[src/rtl/noc_vc_input_buffer_if.sv]
// Link/switch-side bundle of the per-port virtual-channel input buffer.
//  slave : the buffer (takes flits and pops, returns heads, credits, status)
//  master: the upstream link plus switch allocator (drives flits and pops)
//  in_valid/in_vc/in_flit  flit from the upstream link, tagged with its VC
//  out_valid/out_flit/out_head  per-VC head flit presented to the allocator
//  out_pop                 per-VC dequeue request
//  credit_out              per-VC one-cycle credit pulse back to upstream
//  vc_busy                 per-VC "inside a packet" status
//  err_overflow/err_framing sticky error flags
interface noc_vc_input_buffer_if #(
  parameter int unsigned FLIT_W = 64,
  parameter int unsigned NUM_VC = 4
);
  localparam int unsigned VCW = (NUM_VC > 1) ? $clog2(NUM_VC) : 1;

  logic                     in_valid;
  logic [VCW-1:0]           in_vc;
  logic [FLIT_W-1:0]        in_flit;
  logic [NUM_VC-1:0]        out_valid;
  logic [NUM_VC*FLIT_W-1:0] out_flit;
  logic [NUM_VC-1:0]        out_head;
  logic [NUM_VC-1:0]        out_pop;
  logic [NUM_VC-1:0]        credit_out;
  logic [NUM_VC-1:0]        vc_busy;
  logic                     err_overflow;
  logic                     err_framing;

  modport slave (
    input  in_valid, in_vc, in_flit, out_pop,
    output out_valid, out_flit, out_head, credit_out, vc_busy,
           err_overflow, err_framing
  );

  modport master (
    output in_valid, in_vc, in_flit, out_pop,
    input  out_valid, out_flit, out_head, credit_out, vc_busy,
           err_overflow, err_framing
  );
endinterface

[src/rtl/noc_vc_input_buffer.sv]
// Router input-port buffer: one circular FIFO per virtual channel, credit
// return per dequeued flit, and per-VC head/tail packet framing tracking.
//  clk  rising-edge clock
//  rst  synchronous active-high reset
//  bus  noc_vc_input_buffer_if.slave (link input, per-VC heads, pops,
//       credits, busy status, sticky error flags)
module noc_vc_input_buffer #(
  parameter int unsigned FLIT_W = 64,
  parameter int unsigned NUM_VC = 4,
  parameter int unsigned DEPTH  = 4
) (
  input  logic                   clk,
  input  logic                   rst,
  noc_vc_input_buffer_if.slave   bus
);
  localparam int unsigned VCW = (NUM_VC > 1) ? $clog2(NUM_VC) : 1;
  localparam int unsigned PW  = $clog2(DEPTH);
  localparam int unsigned CW  = PW + 1;

  localparam logic [1:0] FT_BODY   = 2'b00;
  localparam logic [1:0] FT_HEAD   = 2'b01;
  localparam logic [1:0] FT_TAIL   = 2'b10;
  localparam logic [1:0] FT_SINGLE = 2'b11;

  typedef enum logic {ST_IDLE = 1'b0, ST_ACTIVE = 1'b1} frame_state_e;

  logic [FLIT_W-1:0] mem_q [NUM_VC][DEPTH];
  logic [FLIT_W-1:0] mem_d [NUM_VC][DEPTH];
  logic [PW-1:0]     rd_ptr_q [NUM_VC];
  logic [PW-1:0]     rd_ptr_d [NUM_VC];
  logic [PW-1:0]     wr_ptr_q [NUM_VC];
  logic [PW-1:0]     wr_ptr_d [NUM_VC];
  logic [CW-1:0]     cnt_q    [NUM_VC];
  logic [CW-1:0]     cnt_d    [NUM_VC];
  frame_state_e      state_q  [NUM_VC];
  frame_state_e      state_d  [NUM_VC];
  logic [NUM_VC-1:0] credit_q, credit_d;
  logic              err_ovf_q, err_ovf_d;
  logic              err_frm_q, err_frm_d;

  logic              vc_ok_c;
  logic [VCW-1:0]    wvc_c;
  logic [1:0]        in_type_c;
  logic [NUM_VC-1:0] pop_ok_c;
  logic              push_ok_c;
  logic              overflow_c;
  logic              frm_err_c;

  // Request decode: legal VC, accepted pops, accepted push (a same-cycle pop frees a full VC)
  always_comb begin
    vc_ok_c    = 32'(bus.in_vc) < NUM_VC;
    wvc_c      = vc_ok_c ? bus.in_vc : '0;
    in_type_c  = bus.in_flit[FLIT_W-1 -: 2];
    pop_ok_c   = '0;
    for (int v = 0; v < NUM_VC; v++) begin
      pop_ok_c[v] = bus.out_pop[v] & (cnt_q[v] != '0);
    end
    push_ok_c  = bus.in_valid & vc_ok_c &
                 ((cnt_q[wvc_c] != CW'(DEPTH)) | pop_ok_c[wvc_c]);
    overflow_c = bus.in_valid & vc_ok_c & ~push_ok_c;
  end

  // FIFO pointers, counts, storage, credits and sticky errors
  always_comb begin
    mem_d     = mem_q;
    rd_ptr_d  = rd_ptr_q;
    wr_ptr_d  = wr_ptr_q;
    cnt_d     = cnt_q;
    credit_d  = pop_ok_c;
    err_ovf_d = err_ovf_q | overflow_c;
    err_frm_d = err_frm_q | (bus.in_valid & ~vc_ok_c) | (push_ok_c & frm_err_c);
    if (push_ok_c) begin
      mem_d[wvc_c][wr_ptr_q[wvc_c]] = bus.in_flit;
    end
    for (int v = 0; v < NUM_VC; v++) begin
      logic push_here;
      push_here = push_ok_c & (wvc_c == VCW'(v));
      if (pop_ok_c[v]) rd_ptr_d[v] = rd_ptr_q[v] + PW'(1);
      if (push_here)   wr_ptr_d[v] = wr_ptr_q[v] + PW'(1);
      cnt_d[v] = cnt_q[v] + CW'(push_here) - CW'(pop_ok_c[v]);
    end
  end

  // Framing next state: state always follows the accepted flit's type; an
  // unexpected type/state pair only raises the error
  always_comb begin
    state_d   = state_q;
    frm_err_c = 1'b0;
    if (push_ok_c) begin
      unique case (in_type_c)
        FT_HEAD: begin
          frm_err_c      = (state_q[wvc_c] == ST_ACTIVE);
          state_d[wvc_c] = ST_ACTIVE;
        end
        FT_BODY: begin
          frm_err_c      = (state_q[wvc_c] == ST_IDLE);
        end
        FT_TAIL: begin
          frm_err_c      = (state_q[wvc_c] == ST_IDLE);
          state_d[wvc_c] = ST_IDLE;
        end
        FT_SINGLE: begin
          frm_err_c      = (state_q[wvc_c] == ST_ACTIVE);
          state_d[wvc_c] = ST_IDLE;
        end
        default: ;
      endcase
    end
  end

  // Framing state register
  always_ff @(posedge clk) begin
    if (rst) begin
      for (int v = 0; v < NUM_VC; v++) state_q[v] <= ST_IDLE;
    end else begin
      state_q <= state_d;
    end
  end

  // Control/status registers
  always_ff @(posedge clk) begin
    if (rst) begin
      for (int v = 0; v < NUM_VC; v++) begin
        rd_ptr_q[v] <= '0;
        wr_ptr_q[v] <= '0;
        cnt_q[v]    <= '0;
      end
      credit_q  <= '0;
      err_ovf_q <= 1'b0;
      err_frm_q <= 1'b0;
    end else begin
      rd_ptr_q  <= rd_ptr_d;
      wr_ptr_q  <= wr_ptr_d;
      cnt_q     <= cnt_d;
      credit_q  <= credit_d;
      err_ovf_q <= err_ovf_d;
      err_frm_q <= err_frm_d;
    end
  end

  // Flit storage; contents are don't-care after reset
  always_ff @(posedge clk) begin
    mem_q <= mem_d;
  end

  // Outputs: head flit fall-through from storage; HEAD (01) and SINGLE (11)
  // share a set low type bit, so that bit alone marks a packet start
  always_comb begin
    bus.out_valid    = '0;
    bus.out_flit     = '0;
    bus.out_head     = '0;
    bus.vc_busy      = '0;
    bus.credit_out   = credit_q;
    bus.err_overflow = err_ovf_q;
    bus.err_framing  = err_frm_q;
    for (int v = 0; v < NUM_VC; v++) begin
      bus.out_valid[v]                = (cnt_q[v] != '0);
      bus.out_flit[v*FLIT_W +: FLIT_W] = mem_q[v][rd_ptr_q[v]];
      bus.out_head[v]                 = (cnt_q[v] != '0) & mem_q[v][rd_ptr_q[v]][FLIT_W-2];
      bus.vc_busy[v]                  = (state_q[v] == ST_ACTIVE);
    end
  end
endmodule

[src/flat_wrapper.sv]
// flat-port wrapper written by rule: the top's interface ports become plain ports
module noc_vc_input_buffer_flat 
#(
  parameter int unsigned FLIT_W = 64,
  parameter int unsigned NUM_VC = 4,
  parameter int unsigned DEPTH  = 4
)
  (clk, rst, bus_in_valid, bus_in_vc, bus_in_flit, bus_out_pop, bus_out_valid, bus_out_flit, bus_out_head, bus_credit_out, bus_vc_busy, bus_err_overflow, bus_err_framing);
  noc_vc_input_buffer_if #(.FLIT_W(FLIT_W), .NUM_VC(NUM_VC)) bus_i ();
  input  logic clk;
  input  logic rst;
  input wire logic [$bits(bus_i.in_valid)-1:0] bus_in_valid;
  input wire logic [$bits(bus_i.in_vc)-1:0] bus_in_vc;
  input wire logic [$bits(bus_i.in_flit)-1:0] bus_in_flit;
  input wire logic [$bits(bus_i.out_pop)-1:0] bus_out_pop;
  output wire logic [$bits(bus_i.out_valid)-1:0] bus_out_valid;
  output wire logic [$bits(bus_i.out_flit)-1:0] bus_out_flit;
  output wire logic [$bits(bus_i.out_head)-1:0] bus_out_head;
  output wire logic [$bits(bus_i.credit_out)-1:0] bus_credit_out;
  output wire logic [$bits(bus_i.vc_busy)-1:0] bus_vc_busy;
  output wire logic [$bits(bus_i.err_overflow)-1:0] bus_err_overflow;
  output wire logic [$bits(bus_i.err_framing)-1:0] bus_err_framing;
  assign bus_i.in_valid = bus_in_valid;
  assign bus_i.in_vc = bus_in_vc;
  assign bus_i.in_flit = bus_in_flit;
  assign bus_i.out_pop = bus_out_pop;
  assign bus_out_valid = bus_i.out_valid;
  assign bus_out_flit = bus_i.out_flit;
  assign bus_out_head = bus_i.out_head;
  assign bus_credit_out = bus_i.credit_out;
  assign bus_vc_busy = bus_i.vc_busy;
  assign bus_err_overflow = bus_i.err_overflow;
  assign bus_err_framing = bus_i.err_framing;
  noc_vc_input_buffer #(.FLIT_W(FLIT_W), .NUM_VC(NUM_VC), .DEPTH(DEPTH)) u_core (.clk(clk), .rst(rst), .bus(bus_i));
endmodule
[config.mk]
export PLATFORM = asap7
export DESIGN_NAME = noc_vc_input_buffer_flat
export DESIGN_NICKNAME = d
export VERILOG_FILES = /design/src/rtl/noc_vc_input_buffer_if.sv /design/src/rtl/noc_vc_input_buffer.sv /design/src/flat_wrapper.sv
export SDC_FILE = /design/constraint.sdc
export NUM_CORES = 1
export LEC_CHECK = 0
export ABC_AREA = 0
export BUFFER_PORTS_ARGS = -buffer_cell BUFx2_ASAP7_75t_R
export CORE_AREA = 1 1 31.9 47.5
export CORNER = BC
export CTS_CLUSTER_SIZE = 30
export DETAILED_ROUTE_END_ITERATION = 8
export DIE_AREA = 0 0 32.9 48.5
export GPL_TIMING_DRIVEN = 0
export MAX_ROUTING_LAYER = M5
export PLACE_DENSITY = 0.69
export SYNTH_ARGS = -nofsm -noshare
export SYNTH_HDL_FRONTEND = slang
export SYNTH_SLANG_ARGS = --single-unit
[constraint.sdc]
# times in ps, capacitances in fF
create_clock -name clk -period 340 [get_ports clk]
set_input_delay 68 -clock clk [delete_from_list [all_inputs] [get_ports clk]]
set_output_delay 68 -clock clk [all_outputs]
set_load 5 [all_outputs]
[asap7_excerpts/config.mk]
# Some lines of asap7/config.mk
# The design's config.mk overrides what is set with ?=.
export DONT_USE_CELLS          = *x1p*_ASAP7* *xp*_ASAP7*
export DONT_USE_CELLS          += SDF* ICG*
export IO_PLACER_H             ?= M4
export IO_PLACER_V             ?= M5
export MIN_ROUTING_LAYER       ?= M2
export MIN_CLK_ROUTING_LAYER   ?= M4
export MAX_ROUTING_LAYER       ?= M7
[asap7_excerpts/tech.lef]
# Some lines of asap7/lef/asap7_tech_1x_201209.lef
LAYER M1
  TYPE ROUTING ;
  DIRECTION VERTICAL ;
  PITCH 0.036 ;
  WIDTH 0.018 ;
END M1
LAYER M2
  TYPE ROUTING ;
  DIRECTION HORIZONTAL ;
  WIDTH 0.018 ;
  PITCH 0.045 0.036 ;
END M2
LAYER M3
  TYPE ROUTING ;
  DIRECTION VERTICAL ;
  PITCH 0.036 ;
  WIDTH 0.018 ;
END M3
LAYER M4
  TYPE ROUTING ;
  DIRECTION HORIZONTAL ;
  PITCH 0.048 ;
  WIDTH 0.024 ;
END M4
LAYER M5
  TYPE ROUTING ;
  DIRECTION VERTICAL ;
  PITCH 0.048 ;
  WIDTH 0.024 ;
END M5
LAYER M6
  TYPE ROUTING ;
  DIRECTION HORIZONTAL ;
  PITCH 0.064 ;
  WIDTH 0.032 ;
END M6
LAYER M7
  TYPE ROUTING ;
  DIRECTION VERTICAL ;
  PITCH 0.064 ;
  WIDTH 0.032 ;
  TYPE ROUTING ;
  DIRECTION VERTICAL ;
END M7
# Some lines of asap7/lef/asap7sc7p5t_28_R_1x_220121a.lef
SITE asap7sc7p5t
  CLASS CORE ;
  SIZE 0.054 BY 0.270 ;
END asap7sc7p5t
[asap7_excerpts/setRC.tcl]
# Some lines of asap7/setRC.tcl
# Resistance in kohm and capacitance in fF, per um of wire. Final timing uses extracted values instead.
set_layer_rc -layer M2 -resistance 4.62311E-02 -capacitance 1.84542E-01
set_layer_rc -layer M3 -resistance 3.63251E-02 -capacitance 1.53955E-01
set_layer_rc -layer M4 -resistance 2.03083E-02 -capacitance 1.89434E-01
set_layer_rc -layer M5 -resistance 1.93005E-02 -capacitance 1.71593E-01
set_layer_rc -layer M6 -resistance 1.18619E-02 -capacitance 1.76146E-01
set_layer_rc -layer M7 -resistance 1.25311E-02 -capacitance 1.47030E-01
set_wire_rc -signal -resistance 3.23151E-02 -capacitance 1.73323E-01
set_wire_rc -clock -resistance 5.13971E-02 -capacitance 1.44549E-01
[asap7_excerpts/cells.lib]
/* Excerpt of the cell library that the flow read, with its values unchanged. Cells: for some kinds
   of gate, the type with the most instances after synthesis (run 1). Some cells of the worst setup
   path after synthesis (run 1) are included. Some of that path's arcs have their delay table, with
   only the index points near the path's slews and loads. Of an arc's conditions, only those that
   set its delay on the path are kept. Further tables are examples, with their first few index
   points only. Units and nominal conditions, the same in each file, are given once. Other cells,
   attributes and tables are omitted. */
/* asap7/lib/NLDM/asap7sc7p5t_AO_RVT_FF_nldm_211120.lib.gz */
library (asap7sc7p5t_AO_RVT_FF_nldm_211120) {
  delay_model : table_lookup;
  capacitive_load_unit (1,ff);
  leakage_power_unit : "1pW";
  time_unit : "1ps";
  voltage_unit : "1V";
  input_threshold_pct_fall : 50;
  input_threshold_pct_rise : 50;
  nom_temperature : 0;
  nom_voltage : 0.77;
  output_threshold_pct_fall : 50;
  output_threshold_pct_rise : 50;
  slew_lower_threshold_pct_fall : 10;
  slew_lower_threshold_pct_rise : 10;
  slew_upper_threshold_pct_fall : 90;
  slew_upper_threshold_pct_rise : 90;
  operating_conditions (PVT_0P77V_0C) {
    process : 1;
    temperature : 0;
    voltage : 0.77;
  }
  cell (AO21x1_ASAP7_75t_R) {
    area : 0.08748;
    leakage_power () {
      value : 82.0151;
    }
    pin (Y) {
      direction : output;
      function : "(A1 * A2) + (B)";
      max_capacitance : 46.08;
    }
    pin (A1) {
      direction : input;
      capacitance : 0.620008;
      rise_capacitance : 0.620008;
      fall_capacitance : 0.611597;
    }
    pin (A2) {
      direction : input;
      capacitance : 0.634173;
      rise_capacitance : 0.634173;
      fall_capacitance : 0.634001;
    }
    pin (B) {
      direction : input;
      capacitance : 0.634463;
      rise_capacitance : 0.626818;
      fall_capacitance : 0.634463;
    }
  }
}
/* asap7/lib/NLDM/asap7sc7p5t_INVBUF_RVT_FF_nldm_220122.lib.gz */
library (asap7sc7p5t_INVBUF_RVT_FF_nldm_211120) {
  lu_table_template (delay_template_7x7_x1) {
    variable_1 : input_net_transition;
    variable_2 : total_output_net_capacitance;
  }
  cell (BUFx2_ASAP7_75t_R) {
    area : 0.0729;
    pin (Y) {
      direction : output;
      function : "A";
      max_capacitance : 92.16;
      timing () {
        related_pin : "A";
        timing_sense : positive_unate;
        timing_type : combinational;
        cell_rise (delay_template_7x7_x1) {
          index_1 ("5, 10, 20");
          index_2 ("1.44, 2.88, 5.76, 11.52");
          values ( \
            "12.833, 15.1458, 19.2469, 27.0069", \
            "14.375, 16.6819, 20.7855, 28.5441", \
            "17.1077, 19.4002, 23.4934, 31.2509" \
          );
        }
      }
    }
    pin (A) {
      direction : input;
      capacitance : 0.577042;
      rise_capacitance : 0.577042;
      fall_capacitance : 0.576706;
    }
  }
}
/* asap7/lib/NLDM/asap7sc7p5t_OA_RVT_FF_nldm_211120.lib.gz */
library (asap7sc7p5t_OA_RVT_FF_nldm_211120) {
  lu_table_template (delay_template_7x7_x1) {
    variable_1 : input_net_transition;
    variable_2 : total_output_net_capacitance;
  }
  cell (OA211x2_ASAP7_75t_R) {
    area : 0.11664;
    pin (Y) {
      direction : output;
      function : "(A1 * B * C) + (A2 * B * C)";
      max_capacitance : 92.16;
      timing () {
        related_pin : "B";
        timing_sense : positive_unate;
        timing_type : combinational;
        when : "(A1 * !A2 * C)";
        cell_rise (delay_template_7x7_x1) {
          index_1 ("10, 20");
          index_2 ("1.44, 2.88");
          values ( \
            "21.0047, 23.8775", \
            "23.1398, 26.0131" \
          );
        }
      }
    }
    pin (A1) {
      direction : input;
      capacitance : 0.541166;
      rise_capacitance : 0.536639;
      fall_capacitance : 0.541166;
    }
    pin (A2) {
      direction : input;
      capacitance : 0.570419;
      rise_capacitance : 0.570067;
      fall_capacitance : 0.570419;
    }
    pin (B) {
      direction : input;
      capacitance : 0.437017;
      rise_capacitance : 0.437017;
      fall_capacitance : 0.430291;
    }
    pin (C) {
      direction : input;
      capacitance : 0.447261;
      rise_capacitance : 0.447261;
      fall_capacitance : 0.439142;
    }
  }
  cell (OA21x2_ASAP7_75t_R) {
    area : 0.10206;
    leakage_power () {
      value : 118.393;
    }
    pin (Y) {
      direction : output;
      function : "(A1 * B) + (A2 * B)";
      max_capacitance : 92.16;
    }
    pin (A1) {
      direction : input;
      capacitance : 0.618357;
      rise_capacitance : 0.61012;
      fall_capacitance : 0.618357;
    }
    pin (A2) {
      direction : input;
      capacitance : 0.64849;
      rise_capacitance : 0.64849;
      fall_capacitance : 0.648421;
    }
    pin (B) {
      direction : input;
      capacitance : 0.636321;
      rise_capacitance : 0.636321;
      fall_capacitance : 0.629252;
    }
  }
}
/* asap7/lib/NLDM/asap7sc7p5t_SIMPLE_RVT_FF_nldm_211120.lib.gz */
library (asap7sc7p5t_SIMPLE_RVT_FF_nldm_250407) {
  lu_table_template (delay_template_7x7) {
    variable_1 : input_net_transition;
    variable_2 : total_output_net_capacitance;
  }
  cell (AND2x2_ASAP7_75t_R) {
    area : 0.08748;
    pin (Y) {
      direction : output;
      function : "(A * B)";
      max_capacitance : 92.16;
      timing () {
        related_pin : "B";
        timing_sense : positive_unate;
        timing_type : combinational;
        cell_rise (delay_template_7x7) {
          index_1 ("5, 10, 20");
          index_2 ("1.44, 2.88");
          values ( \
            "14.5526, 17.064", \
            "16.0074, 18.5079", \
            "18.674, 21.1732" \
          );
        }
      }
    }
    pin (A) {
      direction : input;
      capacitance : 0.565527;
      rise_capacitance : 0.565527;
      fall_capacitance : 0.554236;
    }
    pin (B) {
      direction : input;
      capacitance : 0.577011;
      rise_capacitance : 0.576139;
      fall_capacitance : 0.577011;
    }
  }
  cell (NAND2x1_ASAP7_75t_R) {
    area : 0.08748;
    cell_leakage_power : 73.0228;
    leakage_power () {
      value : 73.0228;
    }
    pin (Y) {
      direction : output;
      function : "(!A) + (!B)";
      max_capacitance : 46.08;
    }
    pin (A) {
      direction : input;
      capacitance : 1.07898;
      rise_capacitance : 1.07898;
      fall_capacitance : 1.04531;
    }
    pin (B) {
      direction : input;
      capacitance : 1.08055;
      rise_capacitance : 1.07894;
      fall_capacitance : 1.08055;
    }
  }
  cell (XNOR2x2_ASAP7_75t_R) {
    area : 0.16038;
    pin (Y) {
      direction : output;
      function : "(A * B) + (!A * !B)";
      max_capacitance : 92.16;
      timing () {
        related_pin : "B";
        timing_sense : non_unate;
        timing_type : combinational;
        cell_rise (delay_template_7x7) {
          index_1 ("5, 10");
          index_2 ("1.44, 2.88");
          values ( \
            "20.2804, 22.5535", \
            "21.748, 24.0141" \
          );
        }
      }
    }
    pin (A) {
      direction : input;
      capacitance : 1.08224;
      rise_capacitance : 1.07583;
      fall_capacitance : 1.08224;
    }
    pin (B) {
      direction : input;
      capacitance : 1.01434;
      rise_capacitance : 1.01434;
      fall_capacitance : 0.918217;
    }
  }
}
/* asap7/lib/NLDM/asap7sc7p5t_SEQ_RVT_FF_nldm_220123.lib */
library (asap7sc7p5t_SEQ_RVT_FF_nldm_220123) {
  power_lut_template (passive_power_template_7x1) {
    variable_1 : input_transition_time;
  }
  cell (DFFHQNx1_ASAP7_75t_R) {
    area : 0.2916;
    leakage_power () {
      value : 150.698;
    }
    pin (QN) {
      direction : output;
      function : "IQN";
      max_capacitance : 46.08;
    }
    pin (CLK) {
      direction : input;
      capacitance : 0.52201;
      rise_capacitance : 0.517449;
      fall_capacitance : 0.52201;
      internal_power () {
        when : "(!D * !QN)";
        fall_power (passive_power_template_7x1) {
          index_1 ("5, 10, 20");
          values ( \
            "0.729938, 0.724046, 0.718802" \
          );
        }
      }
    }
    pin (D) {
      direction : input;
      capacitance : 0.62135;
      rise_capacitance : 0.62135;
      fall_capacitance : 0.619256;
    }
    ff (IQN,IQNN) {
      clocked_on : "CLK";
      next_state : "!D";
    }
  }
}
Yosys cells after proc, flatten, opt, wreduce, memory -nomap -nowiden
Cells that the tools add are included.
{"block": "classes", "addsub": 16, "magnitude_cmp": 9, "eq_ne": 7, "n_mux": 33, "bitwise_logic": 29, "reduce_logical": 13}
{"cell": "1024-bit bitwise mux", "count": 1}
{"cell": "64-bit 2-to-1 mux", "count": 9}
{"cell": "64-bit binary-select mux with 2-bit select", "count": 4}
{"cell": "256-bit demux with 2-bit select", "count": 1}
{"cell": "256-bit 2-to-1 mux", "count": 1}
{"cell": "64-bit demux with 2-bit select", "count": 1}
{"cell": "3-bit greater-or-equal comparator (second input constant)", "count": 6}
{"cell": "2-bit inverter with 3-bit output", "count": 6}
{"cell": "2-bit by 1-bit adder with 2-bit output (second input constant)", "count": 8}
{"cell": "1-bit bitwise AND", "count": 15}
{"cell": "3-bit by 1-bit adder with 3-bit output", "count": 4}
{"cell": "3-bit nonzero test", "count": 4}
{"cell": "3-bit by 1-bit subtractor with 3-bit output", "count": 4}
{"cell": "2-bit == test (second input constant)", "count": 4}
{"cell": "4-bit case mux with 2 select lines", "count": 1}
{"cell": "3-bit binary-select mux with 2-bit select", "count": 1}
{"cell": "3-bit by 1-bit less-than comparator with 1-bit output (second input constant)", "count": 2}
{"cell": "3-bit 2-to-1 mux", "count": 2}
{"cell": "2-bit OR reduction", "count": 3}
{"cell": "1-bit 2-to-1 mux", "count": 5}
{"cell": "4-bit bitwise AND", "count": 1}
{"cell": "1-bit binary-select mux with 2-bit select", "count": 2}
{"cell": "2-bit binary-select mux with 2-bit select", "count": 1}
{"cell": "2-bit by 1-bit == test with 1-bit output (second input constant)", "count": 2}
{"cell": "other kinds (13)", "count": 19}
{"block": "word_totals", "register_bits": 1062, "output_inout_bits": 274, "word_cells": 142}

Longest topological paths before layout
Gate-level depths: netlist (run 1).
{"block": "logic_depth", "ltp_word": 12, "depth_mapped": 12, "depth_no_buf": 9}

Least setup slack after synthesis (run 1)
OpenSTA, ideal clock, no wires.
{"block": "synth_timing", "kind": "input port to flip-flop", "start": "input bus_in_vc[0]", "end": "register u_core.cnt_q[8] in the netlist's numbering", "arrival_time_ps": 291.3, "t_required_ps": 325.0, "path_slack_ps": 33.7, "path_stages": 12, "path_buffers": 3, "path_cell_list": "BUFx6f -> NAND2x1 -> OA211x2 -> OA222x2 -> AO21x1 -> BUFx2 -> BUFx2 -> NOR2x1 -> FAx1 -> XNOR2x2 -> XNOR2x2 -> AND2x2"}
{"block": "synth_between", "elab_chain_cells": 10, "elab_cells_between_ends": 13}
{"item": "start: declaration", "line_no": "flat_wrapper.sv:13", "text": "input wire logic [$bits(bus_i.in_vc)-1:0] bus_in_vc;"}
{"item": "2-bit inverter with 3-bit output (implied by the code)", "line_no": "noc_vc_input_buffer.sv:59", "text": "((cnt_q[wvc_c] != CW'(DEPTH)) | pop_ok_c[wvc_c]);"}
{"item": "3-bit binary-select mux with 2-bit select", "line_no": "noc_vc_input_buffer.sv:59"}
{"item": "3-bit 2-to-1 mux (implied by the code) (2 in a row)", "line_no": "noc_vc_input_buffer.sv:59"}
{"item": "3-bit inequality test", "line_no": "noc_vc_input_buffer.sv:59"}
{"item": "1-bit bitwise OR", "line_no": "noc_vc_input_buffer.sv:59"}
{"item": "1-bit bitwise AND", "line_no": "noc_vc_input_buffer.sv:58", "text": "push_ok_c = bus.in_valid & vc_ok_c &"}
{"item": "1-bit bitwise AND *", "line_no": "noc_vc_input_buffer.sv:77", "text": "push_here = push_ok_c & (wvc_c == VCW'(v));"}
{"item": "3-bit by 1-bit adder with 3-bit output *", "line_no": "noc_vc_input_buffer.sv:80", "text": "cnt_d[v] = cnt_q[v] + CW'(push_here) - CW'(pop_ok_c[v]);"}
{"item": "3-bit by 1-bit subtractor with 3-bit output *", "line_no": "noc_vc_input_buffer.sv:80"}
{"item": "end signal: assignment", "line_no": "noc_vc_input_buffer.sv:134", "text": "cnt_q <= cnt_d;"}
{"item": "end: declaration", "line_no": "noc_vc_input_buffer.sv:33", "text": "logic [CW-1:0] cnt_q [NUM_VC];"}
Mark *: on every way between the ends. The rest lies on a longest branch, timed or not. The select of a mux whose other input is x is not followed.
A chain may end at the register's enable or synchronous reset.

Final worst setup path (run 1)
{"block": "layout_timing", "start": "register u_core.rd_ptr_q[6] in the netlist's numbering", "end": "output bus_out_flit[48]"}
{"block": "layout_between", "elab_chain_cells": 4}
{"item": "start: declaration", "line_no": "noc_vc_input_buffer.sv:29", "text": "logic [PW-1:0] rd_ptr_q [NUM_VC];"}
{"item": "start signal: assignment", "line_no": "noc_vc_input_buffer.sv:132", "text": "rd_ptr_q <= rd_ptr_d;"}
{"item": "2-bit inverter with 3-bit output (implied by the code)", "line_no": "noc_vc_input_buffer.sv:158", "text": "bus.out_flit[v*FLIT_W +: FLIT_W] = mem_q[v][rd_ptr_q[v]];"}
{"item": "64-bit binary-select mux with 2-bit select", "line_no": "noc_vc_input_buffer.sv:158"}
{"item": "64-bit 2-to-1 mux (implied by the code) (2 in a row)", "line_no": "noc_vc_input_buffer.sv:158"}
{"item": "end: declaration", "line_no": "flat_wrapper.sv:17", "text": "output wire logic [$bits(bus_i.out_flit)-1:0] bus_out_flit;"}
Every way passes these cells. The select of a mux whose other input is x is not followed.

Use of the excerpt's cells after synthesis (run 1)
{"lib_cell": "DFFHQNx1", "count": 1062, "total_area_um2": 309.679}
{"lib_cell": "NAND2x1", "count": 844, "total_area_um2": 73.833}
{"lib_cell": "AO21x1", "count": 756, "total_area_um2": 66.135}
{"lib_cell": "OA21x2", "count": 704, "total_area_um2": 71.850}
{"lib_cell": "BUFx2", "count": 429, "total_area_um2": 31.274}
{"lib_cell": "OA211x2", "count": 269, "total_area_um2": 31.376}
{"lib_cell": "AND2x2", "count": 18, "total_area_um2": 1.575}
{"lib_cell": "XNOR2x2", "count": 9, "total_area_um2": 1.443}
{"lib_cell": "other types (26)", "count": 1650, "total_area_um2": 123.405}
{"lib_cell": "total", "count": 5741, "total_area_um2": 710.571}

Slew, load and delay along the worst setup path after synthesis (run 1)
OpenSTA, ideal clock, no wires.
{"block": "synth_launch", "kind": "input port to flip-flop", "port_arrival_ps": 68.0}
{"lib_cell": "BUFx6f", "arc": "A to Y", "edge_in_out": "fall to fall", "input_transition_ps": 0.0, "fanout": 8, "output_load_fF": 6.86, "cell_delay_ps": 12.1}
{"lib_cell": "NAND2x1", "arc": "B to Y", "edge_in_out": "fall to rise", "input_transition_ps": 9.2, "fanout": 1, "output_load_fF": 0.44, "cell_delay_ps": 6.7}
{"lib_cell": "OA211x2", "arc": "B to Y", "edge_in_out": "rise to rise", "input_transition_ps": 14.3, "fanout": 1, "output_load_fF": 0.61, "cell_delay_ps": 20.3}
{"lib_cell": "OA222x2", "arc": "C1 to Y", "edge_in_out": "rise to rise", "input_transition_ps": 7.8, "fanout": 3, "output_load_fF": 2.53, "cell_delay_ps": 28.2}
{"lib_cell": "AO21x1", "arc": "A1 to Y", "edge_in_out": "rise to rise", "input_transition_ps": 14.6, "fanout": 1, "output_load_fF": 0.58, "cell_delay_ps": 13.4}
{"lib_cell": "BUFx2", "arc": "A to Y", "edge_in_out": "rise to rise", "input_transition_ps": 7.1, "fanout": 8, "output_load_fF": 5.57, "cell_delay_ps": 19.6}
{"lib_cell": "BUFx2", "arc": "A to Y", "edge_in_out": "rise to rise", "input_transition_ps": 19.4, "fanout": 10, "output_load_fF": 6.85, "cell_delay_ps": 24.8}
{"lib_cell": "NOR2x1", "arc": "A to Y", "edge_in_out": "rise to fall", "input_transition_ps": 23.3, "fanout": 1, "output_load_fF": 2.24, "cell_delay_ps": 15.9}
{"lib_cell": "FAx1", "arc": "B to CON", "edge_in_out": "fall to rise", "input_transition_ps": 18.6, "fanout": 1, "output_load_fF": 1.01, "cell_delay_ps": 20.4}
{"lib_cell": "XNOR2x2", "arc": "B to Y", "edge_in_out": "rise to fall", "input_transition_ps": 32.2, "fanout": 1, "output_load_fF": 0.92, "cell_delay_ps": 28.4}
{"lib_cell": "XNOR2x2", "arc": "B to Y", "edge_in_out": "fall to rise", "input_transition_ps": 8.0, "fanout": 1, "output_load_fF": 0.58, "cell_delay_ps": 19.8}
{"lib_cell": "AND2x2", "arc": "B to Y", "edge_in_out": "rise to rise", "input_transition_ps": 6.9, "fanout": 1, "output_load_fF": 0.62, "cell_delay_ps": 13.7}
{"block": "synth_capture", "arrival_time_ps": 291.3, "t_required_ps": 325.0, "path_slack_ps": 33.7}

==> results of run 1 <==
## layer usage
layer,track usage [%],up-vias,share of wire (%),wire length (um)
M7,-,-,0,0
M6,-,0,0,0
M5,1.931,0,1.9,363
M4,3.320,266,11,2020
M3,29.71,2768,51,9541
M2,30.62,27810,36,6750
M1,-,19350,-,-
## stage by stage
stage	hold WS (ps)	setup slack, ps	instances
2_1_floorplan	35.35	33.67	5741
3_3_place_gp	36.30	-8.612	6513
3_5_place_dp	36.80	-7.129	6513
4_1_cts	0.07534	-4.946	6601
5_1_grt	2.979	0.2299	6602
6_report	6.780	6.924	6602
## flip-flops by register name, summed over array words and instances, names as in the netlist
signal and count:
u_core.bus.credit_out 4, u_core.bus.err_framing 1, u_core.bus.err_overflow 1, u_core.bus.vc_busy 4
u_core.cnt_q 12, u_core.mem_q 1024, u_core.rd_ptr_q 8, u_core.wr_ptr_q 8
## area by class of cell
class	instances	area share, %
Multi-Input combinational cell	3513	42.79
Sequential cell	1062	39.83
Buffer	500	5.368
Inverter	666	3.758
Timing Repair Buffer	347	3.253
Clock buffer	72	3.248
Tap cell	428	1.605
Clock inverter	14	0.1556
## worst register-to-register path, stage by stage, from the launching register on
cell	delay (ps)
DFFHQNx1	55
NAND3x2	15
NAND2x1	24
OA222x2	36
AO21x1	15
BUFx2	25
BUFx2	34
NOR2x1	20
FAx1	22
XNOR2x2	29
XNOR2x2	20
AND2x2	14
## cells in the final DEF (no fill, tap or decap), drive strengths merged, types with 2 or more instances in the layout
cell,instances
DFFHQN,1062
BUF,919
NAND2,847
AO21,842
OA21,704
INV,680
NOR2,461
OA211,269
AND3,147
OR3,138
AND2,18
AO211,15
OR2,14
OAI21,11
AOI211,10
AOI21,9
XNOR2,9
XOR2,5
NAND3,4
OA222,2
AO221,2
AND4,2
## timing repair
item,in CTS,in global routing
resized for setup,111,8
endpoints found under the hold margin,2,1
endpoints found under the setup margin,254,54
gates cloned,0,0
hold buffers,2,1
## report_power, final
part           internal (mW)  switching, mW
Combinational           3.56           3.61
Sequential              7.35           1.08
Clock                   2.23           1.68
## path summary, 6_finish.rpt
path / slack (ps) / end / depth (start not counted) / from
setup / recovery: 7 / bus_out_flit[48] / 6 / u_core.rd_ptr_q[6]$_SDFFE_PP0P_
hold / removal: 7 / u_core.bus.credit_out[2]$_SDFF_PP0_ / 2 / bus_out_pop[2]
setup reg to reg: 18 / u_core.cnt_q[8]$_SDFF_PP0_ / 11 / u_core.cnt_q[6]$_SDFF_PP0_
hold reg to reg: 37 / u_core.mem_q[702]$_DFFE_PP_ / 1 / u_core.mem_q[702]$_DFFE_PP_
## kinds of logic after synthesis
group | after synthesis
compound gates | 1866
simple gates | 1632
buf+inv | 1166
flops | 1062
xor+xnor | 14
fa+ha+maj | 1
==> run metrics, run 1 <==
largest net degree at the start of global routing 30; power density over cell area 25100 mW/mm^2; Hold Violations, Final 0; Fin Clk Skew 13.61 ps; Sum Neg Setup Slack 0 ps; row cnt 171; RSZ-0062 raised after global routing no; syn_nets 5815; Synth-to-Final Area Change 9.430%; Net count, final 6213; Seq/Total Area, Yosys 43.58%; fillers 7624; die width 32.90 um; Max Cap Viol 0; Congestion Overflow GR 0; Multi-input gate area 332.7 um^2; Starting DRT DRC Count 893; flops & latches, synth 1062; post-synthesis simple-gate area fraction 20.20%; Worst VDD drop 0.007618 V; Critical Path AT 265 ps; GPL Wtd Cong 0.6605; Worst setup SP type register; Synth Warn # 1; Syn Area/Cell 0.1238 um^2; CP Buf/Inv Count 4; clk sinks 1062; area share of the largest cell type after synthesis 43.58%; I/O pin cnt 347; CTS buffer count 49; post-synthesis xor/xnor area fraction 0.3160%; final core utilization 54.62%; Post-synth top cells DFFHQNx1, NAND2x1, AO21x1, OA21x2, INVx1; Worst slew margin 66.51%; Die Area 0.001596 mm^2; IO Port Bufs 344; largest family of logic cells by synthesized area compound AO/OA/AOI/OAI gates; Design Power 19.52 mW; Post-CTS Setup Repair Bufs 0; TritonCTS clock tree built; DR vias/cell 7.602; Leak Pwr 495.7 nW; Via Count 50190; crit path max fanout 10; CP Data Required Time 272 ps; Setup CP Type reg2out; DRT Wirelength 18.68 mm; post-synth cell types 34; Tmin final 333.1 ps; crit path max-delay cell type DFFHQNx1; Post-route DRC 0; Compound-Gate Fraction of Synth Area 26.28%; later-pin clock latency in the skew report 79 ps; post-route ant nets 0; area of the core 0.001424 mm^2; Final Setup Violations 0; ys async rst share 0%; Clock Root Buffer BUFx16f; Top FF cell, synth DFFHQNx1; cell taking the most area after synthesis DFFHQNx1; Initial Util 49.91%; drt pass-1 iters 6; CTS HTree Levels 2; Reg area 309.7 um^2; crit end category output port; cell class contributing the biggest share of worst-path delay buffers and inverters; Synth area leaders DFFHQNx1, NAND2x1, OA21x2, AO21x1, NOR2x1; fin crit share 97.96%; GRT Total Usage 17.68%; Worst path most repeated cell BUFx2; Slew Limit Fails 0; WL/cell 2.829 um; hpwl dp 14.07 mm; crit-path max cell delay 35 ps; Max Clock Freq 3.002 GHz; adder-cell area share of the yosys netlist 0.02873%; clock buffer depth 3; ratio of cells with drive above 1 in the final layout 33.48%; worst-path cell chain BUFx3 > BUFx4f > BUFx2 > OA211x2 > AO21x1 > BUFx2; clk slew on worst S/H paths 18 ps; hold crit path type in2reg; Mapped Cells 5741; most common cell in the netlist DFFHQNx1; fin area 777.6 um^2; antenna cell count 0; Worst-Margin Slew 107.2 ps; first-pass GRT wire length 26.77 mm; outcome finished, final reports clean; vias in the first global route 44980; DP Area 748.1 um^2; Synth Cell Area 710.6 um^2; Die Y 48.50 um
Power figures use the tool's default switching activity.
==> run 2: changes to the inputs <==
--- a/config.mk
+++ b/config.mk
@@ -6,15 +6,15 @@
 export NUM_CORES = 1
 export LEC_CHECK = 0
 export ABC_AREA = 0
-export BUFFER_PORTS_ARGS = -buffer_cell BUFx2_ASAP7_75t_R
-export CORE_AREA = 1 1 31.9 47.5
+export BUFFER_PORTS_ARGS = -buffer_cell BUFx4_ASAP7_75t_R
+export CORE_AREA = 1 1 32.6 48.5
 export CORNER = BC
 export CTS_CLUSTER_SIZE = 30
 export DETAILED_ROUTE_END_ITERATION = 8
-export DIE_AREA = 0 0 32.9 48.5
+export DIE_AREA = 0 0 33.6 49.5
 export GPL_TIMING_DRIVEN = 0
 export MAX_ROUTING_LAYER = M5
-export PLACE_DENSITY = 0.69
+export PLACE_DENSITY = 0.67
 export SYNTH_ARGS = -nofsm -noshare
 export SYNTH_HDL_FRONTEND = slang
 export SYNTH_SLANG_ARGS = --single-unit
==> run metrics, run 2 (synthesis gave the netlist of run 1 again) <==
Top reg by flops u_core.mem_q; Post-route DRC 0 (unchanged); clk slew on worst S/H paths 18 ps (about the same); Tmin final 333.3 ps (+0.1832 ps); Setup CP Type reg2out; Die Y 49.50 um (+2.1%); Synth-to-Final Area Change 11.39%; RSZ-0062 raised after global routing no; crit path max-delay cell type DFFHQNx1; Worst slew margin 72.07% (+5.6 points); Worst VDD drop 0.01106 V (+45%); most frequent cells in the layout DFFHQNx1, NAND2x1, AO21x1; Critical Path AT 265 ps (about the same); fin crit share 98.02% (about the same); Worst-Margin Slew 89.37 ps (-17.79 ps); M3 wire len 9.681 mm (+1.5%); CP Data Required Time 272 ps (about the same); ratio of cells with drive above 1 in the final layout 33.57% (+0.086 points); Die Area 0.001663 mm^2 (+4.2%); worst setup path start u_core.rd_ptr_q[6]$_SDFFE_PP0P_; DR vias/cell 7.617 (+0.19%); DRT Wirelength 18.86 mm (+1.0%); Sum Neg Setup Slack 0 ps (unchanged); Worst setup SP type register; Levels on crit path 7 (+1); max FFs per register 1024 (unchanged); cell class contributing the biggest share of worst-path delay buffers and inverters; worst-path cell chain BUFx3 > BUFx6f > BUFx3 > NOR2x1 > AO21x1 > AO21x1 > BUFx4; crit-path max cell delay 37 ps (+2 ps); crit path max fanout 10 (unchanged); R2R Path Start u_core.cnt_q[7]$_SDFF_PP0_; WL/cell 2.849 um (+0.72%); GRT Total Usage 17.28% (-0.40 points); Congestion Overflow GR 0 (unchanged); Fin Clk Skew 10.63 ps (-2.977 ps); GPL Wtd Cong 0.6565 (-0.61%); CP Buf/Inv Count 4 (unchanged); Leak Pwr 510.8 nW (+3.0%); clock buffer depth 3 (unchanged); Clock Root Buffer BUFx16f; Via Count 50420 (+0.46%); first-pass GRT wire length 27.16 mm (+1.5%); Starting DRT DRC Count 802 (-10%); IO Port Bufs 344 (unchanged); I/O pin cnt 347 (unchanged); Initial Util 47.69% (-2.2 points); biggest regs u_core.mem_q: 1024 flops, u_core.cnt_q: 12 flops; Net count, final 6216 (+0.048%); Hold Violations, Final 0 (unchanged); hpwl dp 14.24 mm (+1.2%); drt pass-1 iters 4 (-2); Max Clock Freq 3.001 GHz (about the same); r2r endpoint u_core.cnt_q[8]$_SDFF_PP0_; vias in the first global route 45660 (+1.5%); WL M2 6.966 mm (+3.2%); area of the core 0.001490 mm^2 (+4.7%); clk sinks 1062 (unchanged); die width 33.60 um (+2.1%); r2r setup slk 26 ps (+8 ps); final core utilization 53.12% (-1.5 points); outcome finished, final reports clean; later-pin clock latency in the skew report 75 ps (-4 ps); M4 Wirelength 1.778 mm (-12%); Max Cap Viol 0 (unchanged); crit end category output port; row cnt 175 (+2.3%); power density over cell area 25500 mW/mm^2 (+1.6%); Final Setup Violations 0 (unchanged); CTS buffer count 50 (+2.0%); FF-to-FF path depth 11 (unchanged); antenna cell count 0 (unchanged); most common cell after layout, fill and taps aside DFFHQNx1; largest net degree at the start of global routing 28 (-6.7%); TritonCTS clock tree built; Critical Path Sink bus_out_flit[51]; Design Power 20.18 mW (+3.4%); Slew Limit Fails 0 (unchanged); CTS HTree Levels 2 (unchanged); post-route ant nets 0 (unchanged); hold crit path type in2reg
[run 2: changes by cell type in the layout (fill, tap and decap cells not counted)]
cell	previous run	this run
INVx5	2	3
INVx6	3	0
BUFx4	0	345
BUFx12	4	6
BUFx3	66	69
BUFx24	49	53
BUFx4f	41	50
CKINVDCx9p33	0	1
BUFx6f	28	35
BUFx2	722	363
INVx2	6	4
[run 2: area by class of cell]
type	count	area (um^2)
Tap cell	438	12.77
Fill cell	8057	698.6
Clock inverter	11	1.225
Multi-Input combinational cell	3513	332.7
Sequential cell	1062	309.7
Buffer	500	42.35
Clock buffer	81	27.91
Timing Repair Buffer	349	35.62
Inverter	666	29.25
[run 2: metrics by stage]
step           std cells  setup WS [ps]  hold slack, ps  area, um^2
3_5_place_dp        6523         -7.364           36.50       758.5
2_1_floorplan       5741          33.67           35.35       710.6
4_1_cts             6620        -0.3274          0.4209       791.1
5_1_grt             6620         0.1104           7.026       791.5
3_3_place_gp        6523         -6.560           36.67       758.5
6_report            6620          6.741           10.47       791.5
[run 2: worst min-delay path by stage]
stage	from	cells after the start	endpoint	slack, ps
3_3_place_gp	u_core.mem_q[702]$_DFFE_PP_	1	u_core.mem_q[702]$_DFFE_PP_	37
4_1_cts	bus_out_pop[0]	2	u_core.bus.credit_out[0]$_SDFF_PP0_	0.4
2_1_floorplan	u_core.bus.err_framing$_SDFF_PP0_	1	u_core.bus.err_framing$_SDFF_PP0_	35
3_5_place_dp	u_core.mem_q[638]$_DFFE_PP_	1	u_core.mem_q[638]$_DFFE_PP_	36
6_report	bus_out_pop[2]	2	u_core.bus.credit_out[2]$_SDFF_PP0_	10
5_1_grt	bus_out_pop[2]	2	u_core.bus.credit_out[2]$_SDFF_PP0_	7
[run 2: worst register-to-register path, stage delays in order, from the launching register on]
cell,delay [ps]
DFFHQNx1,57
NAND3x2,14
NAND2x1,23
OA222x2,36
AO21x1,15
BUFx2,24
BUFx2,33
NOR2x1,20
FAx1,22
XNOR2x2,29
XNOR2x2,20
AND2x2,14
[run 2: repair_timing]
action / in CTS / in global routing
endpoints found under the setup margin: 257 / 33
hold endpoints to repair: 2 / 0
hold buffers: 2 / 0
setup buffers: 0 / 0
gates resized for setup: 138 / 14
cloned: 3 / 0
[run 2: metal layers]
layer  up-vias  global-route usage (%)  share of wire, %
M7           -                       -                 0
M6           0                       -                 0
M5           0                   2.175               2.3
M4         285                   2.458               9.4
M3        2621                   29.29                51
M2       28160                   30.12                37
M1       19360                       -                 -
[run 2: where the power goes]
part	total (mW)	internal [mW]	switching, mW	leakage, nW
clock	4.16	2.45	1.70	29.2
combinational	7.60	3.97	3.63	327
sequential	8.43	7.35	1.08	155
total	20.2	13.8	6.41	511
